$ cat src/rtl/rst_clk_ctrl_pkg.sv
// rst_clk_ctrl_pkg: clock source encoding and default timing constants for reset_clk_ctrl
package rst_clk_ctrl_pkg;
  typedef enum logic [1:0] {SRC_BASE, SRC_PLL, SRC_ROSC} src_e;
  localparam int POR_CYCLES_DEF = 16;
  localparam int PLL_LOCK_CYCLES_DEF = 64;
  localparam int RST_EDGES_DEF = 4;
endpackage

$ cat src/rtl/clk_tick_gen.sv
// clk_tick_gen: counts 0..period-1 and ticks on the last count; in clk_ref, restart (sync clear), period[2:0]; out tick
module clk_tick_gen (
  input  logic       clk_ref,
  input  logic       restart,
  input  logic [2:0] period,
  output logic       tick
);
  logic [2:0] cnt;
  assign tick = cnt == period - 3'd1;
  always_ff @(posedge clk_ref)
    cnt <= (restart || tick) ? 3'd0 : cnt + 3'd1;
endmodule

$ cat src/rtl/reset_clk_ctrl.sv
// reset_clk_ctrl: glitch-free clock root and POR/system reset sequencer; in clk_ref, xrst, pll_en, pll_trim, sel_8mhz, sel_pll, sel_rosc, clk_div; out clk, rst_n, por_n; PLL path only when RST_CLK_PLL_EN is defined
module reset_clk_ctrl
  import rst_clk_ctrl_pkg::*;
#(
  parameter int POR_CYCLES      = POR_CYCLES_DEF,
  parameter int PLL_LOCK_CYCLES = PLL_LOCK_CYCLES_DEF,
  parameter int RST_EDGES       = RST_EDGES_DEF
) (
  input  logic       clk_ref,
  input  logic       xrst,
  input  logic       pll_en,
  input  logic [1:0] pll_trim,
  input  logic       sel_8mhz,
  input  logic       sel_pll,
  input  logic [1:0] sel_rosc,
  input  logic [1:0] clk_div,
  output logic       clk,
  output logic       rst_n,
  output logic       por_n
);
  localparam int PW = $clog2(POR_CYCLES + 1);
  localparam int EW = $clog2(RST_EDGES + 1);
  src_e act_src, nxt_src;
  logic [1:0] act_rosc, act_div;
  logic [2:0] div_cnt, div_max;
  logic [PW-1:0] por_cnt;
  logic [EW-1:0] edge_cnt;
  logic tick, wrap, fall, rosc_tick, pll_tick;
  clk_tick_gen u_rosc (
    .clk_ref (clk_ref),
    .restart (xrst || fall),
    .period  (3'd1 + {1'b0, act_rosc}),
    .tick    (rosc_tick)
  );
`ifdef RST_CLK_PLL_EN
  localparam int LW = $clog2(PLL_LOCK_CYCLES + 1);
  logic [LW-1:0] lock_cnt;
  logic [1:0] act_trim;
  logic locked;
  assign locked = lock_cnt == LW'(PLL_LOCK_CYCLES);
  assign nxt_src = sel_8mhz ? SRC_BASE : sel_pll ? (locked ? SRC_PLL : SRC_BASE) : SRC_ROSC;
  always_ff @(posedge clk_ref)
    if (xrst) begin
      lock_cnt <= '0;
      act_trim <= '0;
    end else begin
      lock_cnt <= !pll_en ? '0 : locked ? lock_cnt : lock_cnt + 1'b1;
      if (fall) act_trim <= pll_trim;
    end
  clk_tick_gen u_pll (
    .clk_ref (clk_ref),
    .restart (xrst || fall),
    .period  (3'd2 + {1'b0, act_trim}),
    .tick    (pll_tick)
  );
`else
  logic unused_pll;
  assign unused_pll = ^{pll_en, sel_pll, pll_trim};
  assign nxt_src = sel_8mhz ? SRC_BASE : SRC_ROSC;
  assign pll_tick = 1'b0;
`endif
  assign div_max = 3'((4'd1 << act_div) - 4'd1);
  assign tick = act_src == SRC_BASE ? 1'b1 : act_src == SRC_PLL ? pll_tick : rosc_tick;
  assign wrap = tick && div_cnt == div_max;
  assign fall = wrap && clk;
  always_ff @(posedge clk_ref)
    if (xrst) begin
      clk      <= 1'b0;
      por_n    <= 1'b0;
      rst_n    <= 1'b0;
      por_cnt  <= '0;
      edge_cnt <= '0;
      div_cnt  <= '0;
      act_src  <= SRC_BASE;
      act_rosc <= '0;
      act_div  <= '0;
    end else begin
      if (!por_n) begin
        por_cnt <= por_cnt + 1'b1;
        por_n   <= por_cnt == PW'(POR_CYCLES - 1);
      end
      if (tick) div_cnt <= wrap ? 3'd0 : div_cnt + 3'd1;
      if (wrap) clk <= !clk;
      if (fall) begin
        act_src  <= nxt_src;
        act_rosc <= sel_rosc;
        act_div  <= clk_div;
      end
      if (fall && por_n && !rst_n) begin
        edge_cnt <= edge_cnt + 1'b1;
        rst_n    <= edge_cnt == EW'(RST_EDGES - 1);
      end
    end
endmodule

$ cat config.mk
export PLATFORM = asap7
export DESIGN_NAME = reset_clk_ctrl
export DESIGN_NICKNAME = d
export VERILOG_FILES = /design/src/rtl/rst_clk_ctrl_pkg.sv /design/src/rtl/clk_tick_gen.sv /design/src/rtl/reset_clk_ctrl.sv
export SDC_FILE = /design/constraint.sdc
export NUM_CORES = 1
export LEC_CHECK = 0
export BUFFER_PORTS_ARGS = -buffer_cell BUFx2_ASAP7_75t_R
export CAP_MARGIN = 5
export CORE_ASPECT_RATIO = 0.5
export CORE_MARGIN = 1
export CORE_UTILIZATION = 38
export CORNER = BC
export DETAILED_ROUTE_END_ITERATION = 16
export HOLD_SLACK_MARGIN = 10.0
export PLACE_DENSITY = 0.58
export REMOVE_ABC_BUFFERS = 1
export SYNTH_ARGS = -nofsm -noshare
export SYNTH_HDL_FRONTEND = slang
export SYNTH_SLANG_ARGS = --single-unit
$ cat constraint.sdc
# times in ps, capacitances in fF
create_clock -name clk_ref -period 262 [get_ports clk_ref]
set_clock_uncertainty 10 [all_clocks]
set_input_delay 52.4 -clock clk_ref [delete_from_list [all_inputs] [get_ports clk_ref]]
set_output_delay 52.4 -clock clk_ref [all_outputs]
set_load 1 [all_outputs]
==> qor.csv, run 1 <==
metric,value,unit
outcome,finished clean,
Total Power,452.4,uW
row count,15,
asr flop ratio synth,0,%
Startpoint Class,register,
Reg area,6.415,sq um
Setup CP Type,reg -> reg,
ANT nets after route,0,
worst setup margin,51.24,ps
syn avg cell area,0.1429,sq um
register area share after synthesis,44.00,%
fraction of layout cells with a size suffix above 1,39.29,%
DP Area,15.75,sq um
chip height,6.380,um
Cell variety after synth,26,
GRT Util Overall,3.974,%
drt pass-1 iters,2,
footprint of the multi-input gates,7.392,sq um
"Primary FF master, synth",DFFHQNx1,
setup TNS,0,ps
Clock Tree Root,BUFx2,
placed insts,138,
first-pass GRT wire length,343,um
Pwr Density,28130,nW/um^2
Final Hold Slack,15.05,ps
relative slew slack,74.97,%
routed len/inst,1.373,um
hold depth,2,
CTS Buf Count,3,
largest net degree at the start of global routing,17,
Hold EP,edge_cnt[2],
final period utilization,80.44,%
ant diodes,0,
synthesized flop and latch total,22,
Final Cell Area,16.08,sq um
Ports,14,
clock power share,14.3,%
DRC Markers,0,
Initial Util,41.41,%
crit path cell chain,XOR2x2 -> OA31x2 -> AO21x1 -> OR3x2 -> AND3x2,
"commonest non-fill, non-tap cells in the layout","DFFHQNx1, BUFx2, NAND2x1",
leading area contributor after synthesis,DFFHQNx1,
RSZ-0062 raised after global routing,no,
worst vdd ir,4.467,mV
Least-Margin Pin Slew,80.11,ps
total number of vias,852,
worst skew pair latency,35,ps
CTS Buffer Depth,2,
Worst Path Buf+Inv,0,
Worst Setup End Kind,register,
crit-path max FO,8,
fmax,4.745,GHz
"most common cell after layout, fill and taps aside",DFFHQNx1,
Flop pwr share,44.2,%
area grow syn2layout,10.30,%
DR vias/cell,6.000,
critical path arrival,229,ps
fin crit period,210.8,ps
core box area,35.21,sq um
Int Pwr,295.5,uW
min-delay src,xrst,
Die X-Extent,10.76,um
Combinational Power Share,41.5,%
number of gates resized after cts,0,
slowest cell delay on critical path,55,ps
R2R depth,5,
Mapped Cells,102,
vias in the first global route,820,
switching share of power,34.68,%
hold bufs inserted after CTS,0,
WL final,195,um
Filler Cell Count,186,
Critical R2R Launch,u_rosc.cnt[0],
clk slew on worst S/H paths,28,ps
PortBufs,9,
Top delay family on crit path,compound AO/OA/AOI/OAI gates,
Setup Buffers After CTS,0,
share of the synthesized area in the top cell type,44.00,%
fin cells,142,
yosys warns,1,
Crit-path slowest cell,DFFHQNx1,
Critical Path RT,280,ps
initial DRC count,9,
dpl hpwl,142.8,um
NetSw,156.9,uW
Leak Pwr,9.938,nW
Synth area leaders,"DFFHQNx1, NAND2x1, AND3x1, XNOR2x2, XOR2x2",
nets@finish,124,
GPL Wtd Cong,0.5213,
reg-to-reg endpoint,edge_cnt[0],
Syn Std Cell Area,14.58,sq um
Final setup viols,0,
Fin. Hold Viols,0,
final max-slew violation count,0,
CTS tree,done,
gr ovfl total,0,
max_cap viols,0,
"reg-to-reg slack, setup",51,ps
Sink Count,22,
die footprint,68.64,sq um
dpl ws,50.65,ps
Hold WC Path Type,in -> reg,
H-Tree Depth,1,
final core occ,45.67,%
## worst max-delay path by stage
stage / from / to / slack (ps) / cells after the start
6_report: u_rosc.cnt[0] / edge_cnt[0] / 51 / 5
4_1_cts: u_rosc.cnt[0] / edge_cnt[0] / 51 / 5
3_3_place_gp: u_rosc.cnt[0] / edge_cnt[0] / 50 / 5
3_5_place_dp: u_rosc.cnt[0] / edge_cnt[0] / 51 / 5
2_1_floorplan: u_rosc.cnt[0] / edge_cnt[0] / 61 / 5
5_1_grt: u_rosc.cnt[0] / edge_cnt[0] / 45 / 5
## cells in the mapped netlist (all sizes together), types with 2 or more instances
cell,n
AND2,7
AND3,9
AO21,2
AOI21,3
BUF,3
DFFHQN,22
INV,9
NAND2,10
OA211,5
OAI21,5
OR2,2
OR3,10
XNOR2,4
XOR2,4
## logic make-up after synthesis
kind of cell           after synthesis  synth area share (%)
XOR/XNOR                             8                 8.800
buffers and inverters               12                 5.300
flip-flops                          22                 44.00
AO/OA/AOI/OAI                       19                 15.90
AND/OR/NAND/NOR                     41                 26.00
## cell type report
class,instances,area share [%]
clock buffer,4,2.085
inverter,9,2.539
tap,30,5.440
timing repair buffer,9,4.080
sequential,22,39.89
multi-input combinational,68,45.97
## flip-flops by register name, indices dropped and copies added (netlist names)
name and flops:
edge_cnt 3, clk 1, act_src 1, act_div 2
div_cnt 3, por_cnt 5, por_n 1, act_rosc 2
rst_n 1, u_rosc.cnt 3
## metal layers
metal	track usage (%)	up-vias	wire length, um
M3	6.778	19	85
M5	2.008	0	11
M2	8.957	460	90
M1	-	364	-
M7	0	-	0
M4	1.992	9	7
M6	0	0	0
## power groups by stage
stage,combinational (mW),sequential [mW],clock (mW)
after floorplan,0.170,0.203,0
after global placement,0.186,0.206,0
after detailed placement,0.186,0.206,0
after CTS,0.187,0.201,0.0665
after global routing,0.194,0.203,0.0709
final,0.188,0.200,0.0647
Power figures use the tool's default switching activity.
==> inputs of run 2 (changes only) <==
PLACE_DENSITY = 0.6   (was 0.58)
clock period = 190 ps   (was 262 ps; I/O delays follow)
==> run 2 against run 1 <==
Net effect: sequential share of layout area shrank 3.8 points; core utilization grew 4.8 points; global-route usage is essentially flat; first-iteration DRC count grew 11%; count of clock-buffer cells in the layout is the same; critical path type unchanged; largest power group is now combinational cells.
==> qor.csv, run 2 (synthesized netlist as in run 1, its figures left out) <==
metric,value,unit,change
row count,15,,unchanged
H-Tree Depth,1,,unchanged
dpl hpwl,156.9,um,+9.9%
GRT Util Overall,4.007,%,+0.033 points
footprint of the multi-input gates,7.407,sq um,+0.20%
Die X-Extent,10.76,um,unchanged
Reg area,6.415,sq um,unchanged
max_cap viols,0,,unchanged
Pwr Density,40330,nW/um^2,+43%
fraction of layout cells with a size suffix above 1,48.46,%,+9.2 points
WL final,203,um,+4.1%
gr ovfl total,0,,unchanged
Clock Tree Root,BUFx2,,
ant diodes,0,,unchanged
fin crit period,186.8,ps,-23.95 ps
largest register by flop count,por_cnt,,
core box area,35.21,sq um,unchanged
final period utilization,98.32,%,+18 points
ANT nets after route,0,,unchanged
GPL Wtd Cong,0.4985,,-4.4%
worst vdd ir,9.121,mV,+100%
DR vias/cell,5.850,,-2.5%
initial DRC count,10,,+1
Final setup viols,0,,unchanged
relative slew slack,89.32,%,+14 points
crit-path max FO,7,,-1
PortBufs,9,,unchanged
Initial Util,41.41,%,unchanged
RSZ-0062 raised after global routing,yes,,
Sink Count,22,,unchanged
chip height,6.380,um,unchanged
Startpoint Class,register,,
drt pass-1 iters,2,,unchanged
CTS Buffer Depth,2,,unchanged
area grow syn2layout,21.90,%,
Final Cell Area,17.77,sq um,+11%
Leak Pwr,11.94,nW,+20%
Setup CP Type,reg -> reg,,
Ports,14,,unchanged
Least-Margin Pin Slew,34.17,ps,-45.94 ps
Hold WC Path Type,in -> reg,,
CTS tree,done,,
Critical Path RT,208,ps,-72 ps
critical path arrival,205,ps,-24 ps
DP Area,17.06,sq um,+8.3%
Largest register FFs,5,,unchanged
total number of vias,936,,+9.9%
final max-slew violation count,0,,unchanged
routed len/inst,1.269,um,-7.6%
outcome,finished clean,,
Filler Cell Count,184,,-1.1%
worst skew pair latency,36,ps,about the same
"most common cell after layout, fill and taps aside",DFFHQNx1,,
setup TNS,0,ps,unchanged
nets@finish,142,,+15%
die footprint,68.64,sq um,unchanged
"commonest non-fill, non-tap cells in the layout","DFFHQNx1, BUFx2, NAND2x1, BUFx3",,
vias in the first global route,909,,+11%
Final Hold Slack,12.94,ps,-2.115 ps
Worst Setup End Kind,register,,
Fin. Hold Viols,0,,unchanged
DRC Markers,0,,unchanged
first-pass GRT wire length,352,um,+2.6%
clk slew on worst S/H paths,29,ps,about the same
CTS Buf Count,3,,unchanged
largest net degree at the start of global routing,13,,-4
fmax,5.353,GHz,+13%
[run 2: changes by cell type in the layout (fill, tap and decap cells not counted), sizes merged]
cell / change
BUF: +18
[run 2: routing by layer]
| layer | global-route usage (%) | vias to the layer above | wire length (um) |
|---|---|---|---|
| M5 | 1.568 | 0 | 11 |
| M7 | 0 | - | 0 |
| M1 | - | 400 | - |
| M6 | 0 | 0 | 0 |
| M4 | 1.811 | 8 | 10 |
| M3 | 7.289 | 29 | 83 |
| M2 | 9.076 | 499 | 97 |
[run 2: timing repair]
item | in CTS | in global routing
setup buffers | 0 | 0
resized for setup | 0 | 1
hold buffers | 2 | 3
hold endpoints to repair | 4 | 3
endpoints found under the setup margin | 0 | 4
[run 2: critical path: stages, from the launching register on]
cell and delay, ps:
DFFHQNx1 45, XOR2x2 23, OR3x2 25, AO221x2 30
BUFx6f 17, NAND2x1 7, OA211x2 20
[run 2: final cells by class]
class	count	share of cell area (%)
Clock buffer	4	1.887
Timing Repair Buffer	27	13.13
Sequential cell	22	36.10
Inverter	9	2.297
Multi-Input combinational cell	68	41.67
Tap cell	30	4.922
[run 2: worst paths after layout]
kind,startpoint,endpoint,slack (ps),cells after the start
worst max register to register,u_rosc.cnt[1],act_rosc[0],3,6
worst min register to register,rst_n,rst_n,26,1
worst max-delay path,u_rosc.cnt[1],act_rosc[0],3,6
worst min-delay path,xrst,edge_cnt[2],13,3
[run 2: where the power goes]
part           internal [mW]  switching (mW)  leakage (nW)
logic                  0.212           0.147          8.14
registers              0.238          0.0313          3.59
clock network         0.0342          0.0548         0.217
total                  0.484           0.233          11.9
[run 2: stage by stage]
step	cells	setup WS, ps	util, %	power (mW)
floorplan	99	-10.82	-	0.5138
global placement	151	2.506	48.45	0.6294
detailed placement	151	2.081	48.45	0.6307
CTS	157	0.4553	49.81	0.7168
global route	160	-1.389	50.48	0.7408
finish	160	3.193	50.48	0.7167
==> inputs of run 3 (changes only) <==
CORE_MARGIN = unset   (was 1)
PLACE_DENSITY = 0.66   (was 0.6)
==> run 3 against run 2 <==
Net effect: wire length is 3.4% higher; combinational power hardly changed; die area stayed put; first-iteration DRC count grew to 2.5 times the previous value; register-to-register slack better by 3 ps; non-clock buffer count stayed put; cell count stayed put; worst hold slack better by 0.73 ps; sequential power hardly changed; critical path depth is 1 lower; highest routed layer unchanged.
==> qor.csv, run 3 (synthesized netlist as in run 1, its figures left out) <==
metric,value,unit,change
Least-Margin Pin Slew,47.52,ps,+13.35 ps
DR vias/cell,5.925,,+1.3%
WL final,210,um,+3.4%
dpl ws,-1.044,ps,-3.125 ps
nets@finish,143,,+0.70%
clk slew on worst S/H paths,26,ps,-2 ps
M4 track demand over resource,2.052,%,+0.24 points
largest net degree at the start of global routing,13,,unchanged
Sink Count,22,,unchanged
GR peak layer,M2,,
Initial Util,41.41,%,unchanged
die footprint,68.64,sq um,unchanged
Largest register FFs,5,,unchanged
Critical R2R Launch,act_div[0],,
chip height,6.380,um,unchanged
final core occ,50.23,%,-0.25 points
first-pass GRT wire length,352,um,unchanged
outcome,finished clean,,
Global Route M3 Usage,7.196,%,-0.093 points
fin crit period,183.8,ps,-3.022 ps
row count,15,,unchanged
final period utilization,96.73,%,-1.6 points
Leak Pwr,11.69,nW,-2.2%
final max-slew violation count,0,,unchanged
ANT nets after route,0,,unchanged
CTS Buffer Depth,2,,unchanged
crit-path max FO,6,,-1
"commonest non-fill, non-tap cells in the layout","DFFHQNx1, BUFx2, BUFx3",,
Pwr Density,39600,nW/um^2,-1.8%
worst vdd ir,6.318,mV,-31%
Die X-Extent,10.76,um,unchanged
CTS Buf Count,3,,unchanged
PortBufs,9,,unchanged
max_cap viols,0,,unchanged
H-Tree Depth,1,,unchanged
RSZ-0062 raised after global routing,no,,
Startpoint Class,register,,
largest register by flop count,por_cnt,,
DRC Markers,0,,unchanged
setup TNS,0,ps,unchanged
dpl hpwl,150.6,um,-4.0%
total number of vias,948,,+1.3%
fin cells,160,,unchanged
min-delay src,xrst,,
Clock Tree Root,BUFx2,,
relative slew slack,85.15,%,-4.2 points
GRT Util Overall,4.009,%,about the same
"most common cell after layout, fill and taps aside",DFFHQNx1,,
initial DRC count,25,,+15
core box area,35.21,sq um,unchanged
worst skew pair latency,35,ps,about the same
Setup CP Type,reg -> reg,,
GPL Wtd Cong,0.4897,,-1.8%
GRT M2 Usage,8.996,%,-0.080 points
Worst Setup End Kind,register,,
worst setup margin,6.214,ps,+3.022 ps
fraction of layout cells with a size suffix above 1,47.69,%,-0.77 points
placed insts,151,,unchanged
Ports,14,,unchanged
drt pass-1 iters,4,,+2
fmax,5.441,GHz,+1.6%
critical path arrival,201,ps,-3 ps
Critical Path RT,207,ps,about the same
Fin. Hold Viols,0,,unchanged
routed len/inst,1.313,um,+3.4%
vias in the first global route,894,,-1.7%
CP startpoint,act_div[0],,
Total Power,700.4,uW,-2.3%
CTS tree,done,,
gr ovfl total,0,,unchanged
area grow syn2layout,21.30,%,
Final setup viols,0,,unchanged
Hold WC Path Type,in -> reg,,
ant diodes,0,,unchanged
run 3: worst max-delay path, stage by stage (launching register included):
cell and delay, ps:
DFFHQNx1 50, XNOR2x2 29, NAND2x1 13, AO221x2 32, AND3x1 24, AND2x2 17
run 3: through the flow:
stage                     hold WS (ps)  cell area (sq um)
final                            13.66              17.69
after global routing             11.46              17.69
after CTS                        10.22              17.23
after detailed placement         25.30              16.94
after global placement           25.00              16.94
after floorplan                  22.73              14.22
run 3: cell type report:
type | count | area (sq um)
Fill cell | 198 | 17.53
Timing Repair Buffer | 27 | 2.216
Tap cell | 30 | 0.8748
Sequential cell | 22 | 6.415
Inverter | 9 | 0.4082
Clock buffer | 3 | 0.2187
Multi-Input combinational cell | 69 | 7.552
run 3: worst paths after layout:
kind / slack [ps] / depth (start not counted) / to
hold reg to reg: 26 / 1 / rst_n
setup / recovery: 6 / 5 / u_rosc.cnt[0]
hold / removal: 14 / 3 / edge_cnt[2]
setup reg to reg: 6 / 5 / u_rosc.cnt[0]
run 3: routing by layer:
metal	routed length (um)	share of wire, %	up-vias
M4	14	6.7	10
M1	-	-	405
M3	94	45	33
M6	0	0	0
M5	9	4.3	0
M7	0	0	-
M2	91	43	500
run 3: report_power, final:
group          internal (mW)  total [mW]  switching, mW  leakage [nW]
Clock                 0.0217      0.0727         0.0509         0.130
Combinational          0.206       0.358          0.153          7.96
Sequential             0.238       0.270         0.0319          3.59
Total                  0.465       0.700          0.236          11.7
run 3: timing repair:
action	4_1_cts	5_1_grt
resized for setup	0	1
setup endpoints to repair	0	2
setup buffers	0	0
endpoints found under the hold margin	3	4
hold buffers	1	4
